==> config.mk <==
export PLATFORM = ihp-sg13g2
export DESIGN_NAME = cdb_arbiter
export DESIGN_NICKNAME = d
export VERILOG_FILES = /design/src/rtl/cdb_arbiter.sv
export SDC_FILE = /design/constraint.sdc
export NUM_CORES = 1
export LEC_CHECK = 0
export ABC_AREA = 1
export BUFFER_PORTS_ARGS = -buffer_cell sg13g2_buf_2
export CAP_MARGIN = 10
export CELL_PAD_IN_SITES_DETAIL_PLACEMENT = 0
export CELL_PAD_IN_SITES_GLOBAL_PLACEMENT = 2
export CORE_UTILIZATION = 30
export DETAILED_ROUTE_END_ITERATION = 12
export PLACE_DENSITY_LB_ADDON = 0.1
export SYNTH_ARGS = -nofsm -noshare
export SYNTH_HDL_FRONTEND = slang
export SYNTH_SLANG_ARGS = --single-unit
==> constraint.sdc <==
create_clock -name clk_in -period 3.6 [get_ports clk_in]
set_input_delay 0.36 -clock clk_in [delete_from_list [all_inputs] [get_ports clk_in]]
set_output_delay 0.36 -clock clk_in [all_outputs]
set_load 0.005 [all_outputs]
==> src/rtl/cdb_arbiter.sv <==
// Common-data-bus arbiter: round-robin grant across functional units into a
// single registered broadcast slot with consumer backpressure and flush.
module cdb_arbiter #(
    parameter int NUM_FU    = 5,
    parameter int DATA_W    = 32,
    parameter int ROB_IDX_W = 3
) (
    input  logic                        clk_in,
    input  logic                        rst_n_in,
    input  logic [NUM_FU-1:0]           fu_valid_in,
    input  logic [NUM_FU*DATA_W-1:0]    fu_data_in,
    input  logic [NUM_FU*ROB_IDX_W-1:0] fu_rob_idx_in,
    output logic [NUM_FU-1:0]           fu_read_out,
    input  logic                        cdb_ready_in,
    input  logic                        flush_in,
    output logic                        cdb_valid_out,
    output logic [DATA_W-1:0]           cdb_data_out,
    output logic [ROB_IDX_W-1:0]        cdb_rob_idx_out,
    output logic [2:0]                  cdb_src_out,
    output logic [15:0]                 grant_count_out
);

    localparam int SEL_W  = 3;
    localparam int CAND_W = SEL_W + 1;
    localparam logic [SEL_W-1:0] LAST_FU = SEL_W'(NUM_FU - 1);

    logic [SEL_W-1:0]     ptr;
    logic [SEL_W-1:0]     grant_idx;
    logic [CAND_W-1:0]    cand;
    logic                 any_hit;
    logic                 slot_free;
    logic                 grant_en;
    logic [7:0]           valid_ext;
    logic [DATA_W-1:0]    data_arr [8];
    logic [ROB_IDX_W-1:0] tag_arr  [8];

    // Unpack into 8-entry arrays so a 3-bit select indexes every FU slot.
    always_comb begin
        for (int unsigned k = 0; k < 8; k++) begin
            data_arr[k] = '0;
            tag_arr[k]  = '0;
        end
        for (int unsigned k = 0; k < NUM_FU; k++) begin
            data_arr[k] = fu_data_in[k*DATA_W +: DATA_W];
            tag_arr[k]  = fu_rob_idx_in[k*ROB_IDX_W +: ROB_IDX_W];
        end
        valid_ext = 8'(fu_valid_in);
    end

    always_comb begin
        any_hit   = 1'b0;
        grant_idx = '0;
        cand      = '0;
        for (int unsigned i = 0; i < NUM_FU; i++) begin
            cand = {1'b0, ptr} + CAND_W'(i);
            if (cand >= CAND_W'(NUM_FU))
                cand = cand - CAND_W'(NUM_FU);
            if (!any_hit && valid_ext[cand[SEL_W-1:0]]) begin
                any_hit   = 1'b1;
                grant_idx = cand[SEL_W-1:0];
            end
        end
    end

    // Reset is folded in so the grant drops asynchronously with rst_n_in.
    always_comb begin
        slot_free   = !cdb_valid_out || cdb_ready_in;
        grant_en    = any_hit && slot_free && !flush_in && rst_n_in;
        fu_read_out = '0;
        for (int unsigned k = 0; k < NUM_FU; k++)
            fu_read_out[k] = grant_en && (grant_idx == SEL_W'(k));
    end

    always_ff @(posedge clk_in or negedge rst_n_in) begin
        if (!rst_n_in) begin
            ptr             <= '0;
            cdb_valid_out   <= 1'b0;
            cdb_data_out    <= '0;
            cdb_rob_idx_out <= '0;
            cdb_src_out     <= '0;
            grant_count_out <= '0;
        end else if (grant_en) begin
            cdb_valid_out   <= 1'b1;
            cdb_data_out    <= data_arr[grant_idx];
            cdb_rob_idx_out <= tag_arr[grant_idx];
            cdb_src_out     <= grant_idx;
            ptr             <= (grant_idx == LAST_FU) ? '0 : grant_idx + 1'b1;
            grant_count_out <= grant_count_out + 16'd1;
        end else if (flush_in || cdb_ready_in) begin
            cdb_valid_out   <= 1'b0;
        end
    end

endmodule
==> results.md, run 1 <==
* Status: complete, but fails checks
* Failing checks: max-fanout violations
* Vias post-DR at 5207
* Yosys reg bits at 58
* Resized cells post-CTS at 0
* Die width at 203 um
* Most frequent cells in the layout: buf_2, nand2_1, nor2_1
* Residual DRC at 0
* Netlist cell types at 27
* # rows at 44
* Number of global-route vias before repair at 5539
* Final Hold Viols at 0
* Worst r2r path cells at 15
* YS warnings at 1
* Slew margin rel. at 84.6%
* Cells after synthesis at 691
* Num CTS Buffers at 17
* Fin cells at a little under 1k
* CP cell instances: xor2_1 -> nand2_2 -> nand2_2 -> nand2_2 -> nand3_1 -> nand2_2 -> nand2_1 -> nor2_1 -> nor2b_1 -> nand2_1 -> nor2_1 -> nand2_2 -> buf_1 -> nor2_2 -> buf_1 -> nand2_1 -> inv_1 -> buf_2
* Final RePlAce weighted congestion at 0.595
* Initial Utilization at 30.4%
* Startpoint types: flip-flop
* Worst Path Class, Setup: reg2out
* Worst-path clk slew at about 0.030 ns
* CTS Root Cell: buf_8
* Area Growth Syn to Fin at 30.3%
* CP Data Required Time at about 3.2 ns
* CP max stage cell: xor2_1
* Register area share after synthesis at about a third
* Diodes inserted at 0
* Nets at approximately 1.2k
* Crit-path max FO at 8
* Post-synth net total at 875
* Max-cap viol count at 0
* Worst Skew at 0.00959 ns
* Routed Antenna Nets at 0
* Overall routing resource usage at ~9%
* Wire length per cell at 28.0 um
* Unrepaired setup endpoints after global routing: no
* Tap cells at 0
* DRT iter0 DRCs at 254
* IO buf count at 243
* CORE AREA at 27900 sq um
* Total gr overflow at 0
* Worst Setup End Kind: primary output
* Initial antenna violation count at 0
* Slowest stage delay, CP at between 0.3 and 0.4 ns
* CTS tree: built
* Post-CTS Setup Bufs at 0
* Critical Path AT at between 2 and 2.5 ns
* Crit path time final at 2.83 ns
* Routed wire length at 27.3 mm
* H-tree depth at 4
* Avg Vias per Cell at 5.35
* Pin count of the biggest net entering global routing at 17
* Crit path top cell by count: nand2_2
* Hold path depth at 2
* Max-fanout violation count at 1
* Hpwl dp at 23.4 mm
* Setup violators final at 0
* Commonest non-fill, non-tap cell in the layout: buf_2
* Placed cells at around 950
* Syn avg cell area at between 10 and 15 sq um
* Period utilization at slightly below 80%
* First-pass GRT wire length at 39.8 mm
* Worst hold-check path type: in2reg
* Synth Cell Area at between 8000 and 9000 sq um
* Die H at 203 um
* Tightest hold margin at around 0.23 ns
* Actual slew at the worst max-slew pin at 0.386 ns
* Share of cells above drive strength 1 at around 30%
* Cts hold-fix bufs at 0
* DRT Pass-1 Iters at 4
* Clock buffer depth at 2
* Total clock sinks at 58
* I/O pins at 244
* Max Freq at 354 MHz
* Die ar. at 41300 sq um
* Slew Viols, Final at 0
* Setup TNS Final at 0 ns
* Clock Latency Late Sink at 0.30 ns
-- sequential cells by signal (all words and copies together) (netlist names) --
signal and flops:
cdb_data_out 32, cdb_rob_idx_out 3, cdb_src_out 3, cdb_valid_out 1, grant_count_out 16, ptr 3
-- synth_stat cells --
cell	instances	share of area (%)
o21ai_1	35	3.7
nand3_1	53	5.7
dfrbpq_1	58	33
nor2b_1	15	1.6
xnor2_1	9	1.5
nand2_2	13	1.7
a21oi_2	3	0.51
inv_1	59	3.8
inv_2	4	0.34
buf_1	6	0.51
a21o_1	2	0.30
nor3_1	8	0.85
nand3b_1	2	0.30
buf_16	3	1.6
and2_1	2	0.21
buf_4	3	0.51
nor2_2	8	1.0
buf_2	4	0.43
nand2_1	201	17
nand2b_1	10	1.1
and3_1	1	0.15
a21oi_1	72	7.7
nor3_2	4	0.77
xor2_1	5	0.85
buf_8	24	6.7
nand4_1	5	0.64
nor2_1	82	7.0
-- stage by stage --
step / instance area (sq um) / util [%] / setup slack (ns)
floorplan: 8500 / - / 1.62
global placement: 10300 / 36.8 / 0.972
detailed placement: 10300 / 36.8 / 0.903
CTS: 11100 / 39.6 / 0.734
global route: 11100 / 39.6 / 0.481
finish: 11100 / 39.6 / 0.772
-- kinds of logic (layout without fill, tap and decap cells) --
group	after synthesis	after routing	share of synthesized area, %
AOI/OAI and AO/OA	112	112	12.2
xor gates and xnor gates	14	14	2.39
buffers and inverters	103	386	13.8
DFF	58	58	33.4
and+or+nand+nor	404	404	38.1
-- routing by layer --
layer   wire [um]  vias up  GRT usage [%]
Metal5          0        -              0
Metal4        428        0              0
Metal3      12300       65           14.3
Metal2      14500     2354           21.4
Metal1          -     2788              -
-- path summary, 6_finish.rpt --
kind	start	endpoint	slack, ns
worst max-delay path	ptr[2]	fu_read_out[1]	0.77
worst min-delay path	flush_in	cdb_valid_out	0.23
worst max register to register	ptr[2]	cdb_data_out[20]	0.92
worst min register to register	grant_count_out[15]	grant_count_out[15]	0.28
max in group asynchronous	rst_n_in	cdb_data_out[8]	2.50
min in group asynchronous	rst_n_in	cdb_data_out[31]	0.54
-- layout make-up --
class,count,area (sq um)
repair buffers,300,2620
clock inverters,6,32.7
fillers,1918,16900
flip-flops and latches,58,2840
multi-input cells,530,4480
inverters,63,350
clock buffers,17,749
-- critical path, delay by kind of cell (launching register included) --
| family | cells | cell delay (ns) |
|---|---|---|
| xor+xnor | 1 | 0.38 |
| simple gates | 13 | 1.12 |
| buf+inv | 4 | 0.42 |
| flops | 1 | 0.27 |
Power of run 1 is not shown: default switching activity piles up to over one toggle a cycle in this logic, so the estimate is an artifact.
==> inputs of run 2 (changes only) <==
CORE_UTILIZATION = 28   (was 30)
clock period = 2.85 ns   (was 3.6 ns; I/O delays follow)
==> run 2 against run 1 <==
Compared with the run above:
- the flow still finishes with violations (max-fanout violations)
- core utilization decreased by 1.9 points
- clock skew decreased by 0.0042 ns
- sequential cell count unchanged
- count of clock-buffer cells in the layout did not move
- global-route usage is 0.11 points lower
- critical path type unchanged
==> results.md, run 2 (synthesis gave the netlist of run 1 again) <==
* Status: complete, but fails checks
* Failing checks: max-fanout violations
* Crit path top cell by count: nor2_2
* Crit-path max FO at 8 (unchanged)
* Worst Setup End Kind: primary output
* H-tree depth at 4 (unchanged)
* Setup violators final at 0 (unchanged)
* Critical Path AT at 2.30 ns (-0.17 ns)
* Setup TNS Final at 0 ns (unchanged)
* Slew Viols, Final at 0 (unchanged)
* Actual slew at the worst max-slew pin at 0.356 ns (-0.0305 ns)
* # rows at 45 (+2.3%)
* I/O pins at 244 (unchanged)
* Overall routing resource usage at 8.64% (-0.11 points)
* Largest regs: cdb_data_out: 32 flops, grant_count_out: 16 flops
* Max Freq at 387 MHz
* Max-cap viol count at 0 (unchanged)
* DRT Pass-1 Iters at 6 (+2)
* IO buf count at 243 (unchanged)
* Final RePlAce weighted congestion at 0.591 (-0.71%)
* CP Data Required Time at 2.57 ns (-0.67 ns)
* Wire length per cell at 28.9 um (+3.4%)
* Largest Register: cdb_data_out
* CTS Root Cell: buf_8
* Number of global-route vias before repair at 5555 (+0.29%)
* Total gr overflow at 0 (unchanged)
* Cts hold-fix bufs at 0 (unchanged)
* Startpoint types: flip-flop
* CP max stage cell: dfrbpq_1
* Tap cells at 0 (unchanged)
* Worst Path Class, Setup: reg2out
* Num CTS Buffers at 17 (unchanged)
* Die ar. at 43800 sq um (+5.9%)
* First-pass GRT wire length at 41.7 mm (+4.9%)
* Commonest non-fill, non-tap cell in the layout: buf_2
* CTS tree: built
* Placed cells at 956 (+0.53%)
* Worst-path clk slew at 0.03 ns (about the same)
* Worst hold-check path type: in2reg
* Pin count of the biggest net entering global routing at 17 (unchanged)
* Initial antenna violation count at 0 (unchanged)
* Die H at 209 um (+2.9%)
* Nets at 1161 (+0.61%)
* Die width at 209 um (+2.9%)
* Fill count at 2045 (+6.6%)
* Share of cells above drive strength 1 at 30.4% (+0.40 points)
* Vias post-DR at 5279 (+1.4%)
* Routed wire length at 28.4 mm (+4.1%)
* Clock buffer depth at 2 (unchanged)
* Area Growth Syn to Fin at 31.3%
* Max reg flops at 32 (unchanged)
* Worst Skew at 0.00538 ns (-0.00421 ns)
* Routed Antenna Nets at 0 (unchanged)
* DRT iter0 DRCs at 253 (-0.39%)
* CP cell instances: buf_1 -> nor2_1 -> nor2_2 -> buf_1 -> nand3_1 -> nand2_1 -> nor2_2 -> o21ai_1 -> nand2_1 -> nor2_2 -> nand3b_1 -> and2_1 -> inv_2 -> buf_2 -> nor2_1 -> buf_2
* Final Hold Viols at 0 (unchanged)
* Hpwl dp at 24.5 mm (+4.7%)
* Residual DRC at 0 (unchanged)
* Diodes inserted at 0 (unchanged)
* Total clock sinks at 58 (unchanged)
* Initial Utilization at 28.8% (-1.7 points)
* Crit path time final at 2.59 ns
* Slowest stage delay, CP at 0.25 ns (-0.13 ns)
* Period utilization at 90.7%
* Slew margin rel. at 85.8% (+1.2 points)
* Fin cells at 981 (+0.72%)
* Max-fanout violation count at 1 (unchanged)
* Most frequent cells in the layout: buf_2, nand2_1, nor2_1
* Avg Vias per Cell at 5.38 (+0.66%)
* Unrepaired setup endpoints after global routing: no
* CORE AREA at 29600 sq um (+5.8%)
* Clock Latency Late Sink at 0.30 ns (about the same)
## run 2: area by class of cell
cell class                      count  area, sq um  area share [%]
Timing Repair Buffer              307         2700            24.2
Inverter                           63          350            3.14
Clock buffer                       17          749            6.72
Sequential cell                    58         2840            25.5
Multi-Input combinational cell    530         4480            40.2
Clock inverter                      6         32.7           0.293
## run 2: metrics by stage
stage               worst slack (ns)  util, %  hold WS (ns)  instance area (sq um)
global route                 0.00563     37.7         0.132                  11200
floorplan                      0.946        -         0.268                   8500
CTS                            0.181     37.7         0.141                  11100
global placement               0.431     35.0         0.284                  10400
detailed placement             0.363     35.0         0.290                  10400
finish                         0.264     37.7         0.159                  11200
## run 2: path summary, 6_finish.rpt
kind | start | endpoint | slack [ns] | cells after the start
setup / recovery | ptr[1] | fu_read_out[4] | 0.26 | 16
hold / removal | flush_in | cdb_valid_out | 0.16 | 2
setup reg to reg | ptr[1] | cdb_data_out[12] | 0.34 | 24
hold reg to reg | grant_count_out[8] | grant_count_out[8] | 0.29 | 1
max in group asynchronous | rst_n_in | cdb_data_out[5] | 1.79 | 4
min in group asynchronous | rst_n_in | cdb_data_out[26] | 0.23 | 1
## run 2: worst max-delay path, delay by kind of cell, from the launching register on
family | cells | cell delay, ns
compound gates | 1 | 0.11
buf+inv | 5 | 0.68
flops | 1 | 0.25
simple gates | 10 | 0.98
## run 2: what timing repair did
action                                  4_1_cts  5_1_grt
gates resized for setup                       0        1
setup buffers                                 0        2
endpoints found under the setup margin        0        2
## run 2: layer usage
metal | track usage (%) | up-vias | wire length, um
Metal1 | - | 2800 | -
Metal2 | 22.4 | 2397 | 15900
Metal3 | 13.2 | 82 | 12100
Metal4 | 0 | 0 | 368
Metal5 | 0 | - | 0
Power of run 2 is left out for the same reason.
==> inputs of run 3 (changes only) <==
PLACE_DENSITY = 0.83   (was not set)
PLACE_DENSITY_LB_ADDON = not set   (was 0.1)
==> run 3 against run 2 <==
Compared with the run above:
- the flow still finishes with violations (max-fanout violations)
- worst hold slack got worse by 0.018 ns
- global-route usage shrank 0.40 points
- register-to-register slack gained 0.05 ns
- critical path type unchanged
==> results.md, run 3 (synthesis gave the netlist of run 1 again) <==
* Die width at 209 um (unchanged)
* CTS tree: built
* Vias post-DR at 5242 (-0.70%)
* Total clock sinks at 58 (unchanged)
* Wire length per cell at 28.0 um (-3.2%)
* Worst hold-check path type: in2reg
* First-pass GRT wire length at 39.6 mm (-4.9%)
* Final Hold Viols at 0 (unchanged)
* Metal4 Wirelength at 602 um (+64%)
* Max reg flops at 32 (unchanged)
* Actual slew at the worst max-slew pin at 0.378 ns (+0.0222 ns)
* Residual DRC at 0 (unchanged)
* Slew Viols, Final at 0 (unchanged)
* Clock buffer depth at 2 (unchanged)
* Crit path time final at 2.55 ns (-0.0328 ns)
* Metal2 Routed Length at 14.6 mm (-8.2%)
* # rows at 45 (unchanged)
* Max-cap viol count at 0 (unchanged)
* CP cell instances: xor2_1 -> nand3_1 -> nand2_1 -> nand3_1 -> nand2_2 -> nand2_1 -> nor2_2 -> nand3b_1 -> and2_1 -> inv_2 -> buf_1 -> nor2_1 -> buf_2
* Status: complete, but fails checks
* Clock Latency Late Sink at 0.30 ns (about the same)
* Crit-path max FO at 8 (unchanged)
* Fill count at 2038 (-0.34%)
* Area Growth Syn to Fin at 30.9%
* CP max stage cell: xor2_1
* Largest regs: cdb_data_out: 32 flops, grant_count_out: 16 flops
* Worst Path Class, Setup: reg2out
* Most frequent cells in the layout: buf_2, nand2_1, nor2_1
* Routed wire length at 27.4 mm (-3.5%)
* Worst-path clk slew at 0.03 ns (about the same)
* Period utilization at 89.6% (-1.1 points)
* Slew margin rel. at 84.9% (-0.89 points)
* Failing checks: max-fanout violations
* I/O pins at 244 (unchanged)
* Worst Setup End Kind: primary output
* Overall routing resource usage at 8.24% (-0.40 points)
* Length of routed Metal3 wiring at 12.2 mm (+0.61%)
* Avg Vias per Cell at 5.36 (-0.40%)
* Hpwl dp at 23.1 mm (-5.6%)
* Area of the multi-input gates at 4490 sq um (about the same)
* Die ar. at 43800 sq um (unchanged)
* Max-fanout violation count at 1 (unchanged)
* Placed cell area at 10300 sq um (-0.46%)
* CORE AREA at 29600 sq um (unchanged)
* Register area at 2840 sq um (unchanged)
* Worst Skew at 0.00669 ns (+0.00131 ns)
* IO buf count at 243 (unchanged)
* Final RePlAce weighted congestion at 0.601 (+1.8%)
* Num CTS Buffers at 17 (unchanged)
* Tap cells at 0 (unchanged)
* H-tree depth at 4 (unchanged)
* Max Freq at 392 MHz (+1.3%)
* Core Util, Final at 37.6% (-0.11 points)
* Nets at 1158 (-0.26%)
* Pin count of the biggest net entering global routing at 17 (unchanged)
* Die H at 209 um (unchanged)
* Initial antenna violation count at 0 (unchanged)
* Routed Antenna Nets at 0 (unchanged)
* Largest Register: cdb_data_out
* Cts hold-fix bufs at 0 (unchanged)
* Startpoint types: flip-flop
* Commonest non-fill, non-tap cell in the layout: buf_2
* Initial Utilization at 28.8% (unchanged)
* Number of global-route vias before repair at 5472 (-1.5%)
* Design Area, Final at 11100 sq um (-0.29%)
* Share of cells above drive strength 1 at 30.9% (+0.50 points)
* DRT iter0 DRCs at 287 (+13%)
* Slowest stage delay, CP at 0.38 ns (+0.13 ns)
* Unrepaired setup endpoints after global routing: no
* CTS Root Cell: buf_8
* Setup violators final at 0 (unchanged)
* Diodes inserted at 0 (unchanged)
* Total gr overflow at 0 (unchanged)
* Placed cells at 952 (-0.42%)
* Setup TNS Final at 0 ns (unchanged)
* DRT Pass-1 Iters at 4 (-2)
* Fin cells at 978 (-0.31%)
* Critical Path AT at 2.27 ns (-0.03 ns)
* CP Data Required Time at 2.57 ns (about the same)
run 3: cell types whose count changed in the layout (fill, tap and decap cells not counted), sizes merged:
cell	previous run	this run
buf	324	321
run 3: area by class of cell:
type	instances	share of cell area [%]
repair buffers	304	23.9
clock inverters	6	0.294
clock buffers	17	6.74
inverters	63	3.15
flip-flops and latches	58	25.5
multi-input cells	530	40.3
run 3: worst paths after layout:
check / start / end / slack, ns / cells past startpoint
min reg2reg: grant_count_out[15] / grant_count_out[15] / 0.28 / 1
max reg2reg: ptr[2] / cdb_data_out[27] / 0.39 / 17
max: ptr[2] / fu_read_out[4] / 0.30 / 13
max in group asynchronous: rst_n_in / cdb_data_out[2] / 1.81 / 4
min in group asynchronous: rst_n_in / grant_count_out[15] / 0.22 / 1
min: flush_in / cdb_valid_out / 0.14 / 2
run 3: what timing repair did:
item / in CTS / in global routing
setup endpoints to repair: 0 / 8
gates resized for setup: 0 / 4
setup buffers: 0 / 3
run 3: stage by stage:
| stage | setup slack (ns) | hold slack, ns |
|---|---|---|
| 6_report | 0.297 | 0.140 |
| 5_1_grt | 0.00395 | 0.124 |
| 4_1_cts | 0.163 | 0.130 |
| 3_5_place_dp | 0.351 | 0.277 |
| 3_3_place_gp | 0.389 | 0.277 |
| 2_1_floorplan | 0.946 | 0.268 |
run 3: critical path: cells and delay by family (launching register included):
| kind | cells | cell delay (ns) |
|---|---|---|
| xor gates and xnor gates | 1 | 0.38 |
| DFF | 1 | 0.27 |
| buffers and inverters | 3 | 0.37 |
| and+or+nand+nor | 9 | 0.96 |
run 3: metal layers:
metal   track usage (%)  part of all wire [%]  vias up
Metal3             13.3                    44       83
Metal1                -                     -     2797
Metal4            0.151                   2.2        0
Metal5                0                     0        -
Metal2             20.3                    53     2362
Power of run 3 is left out for the same reason.
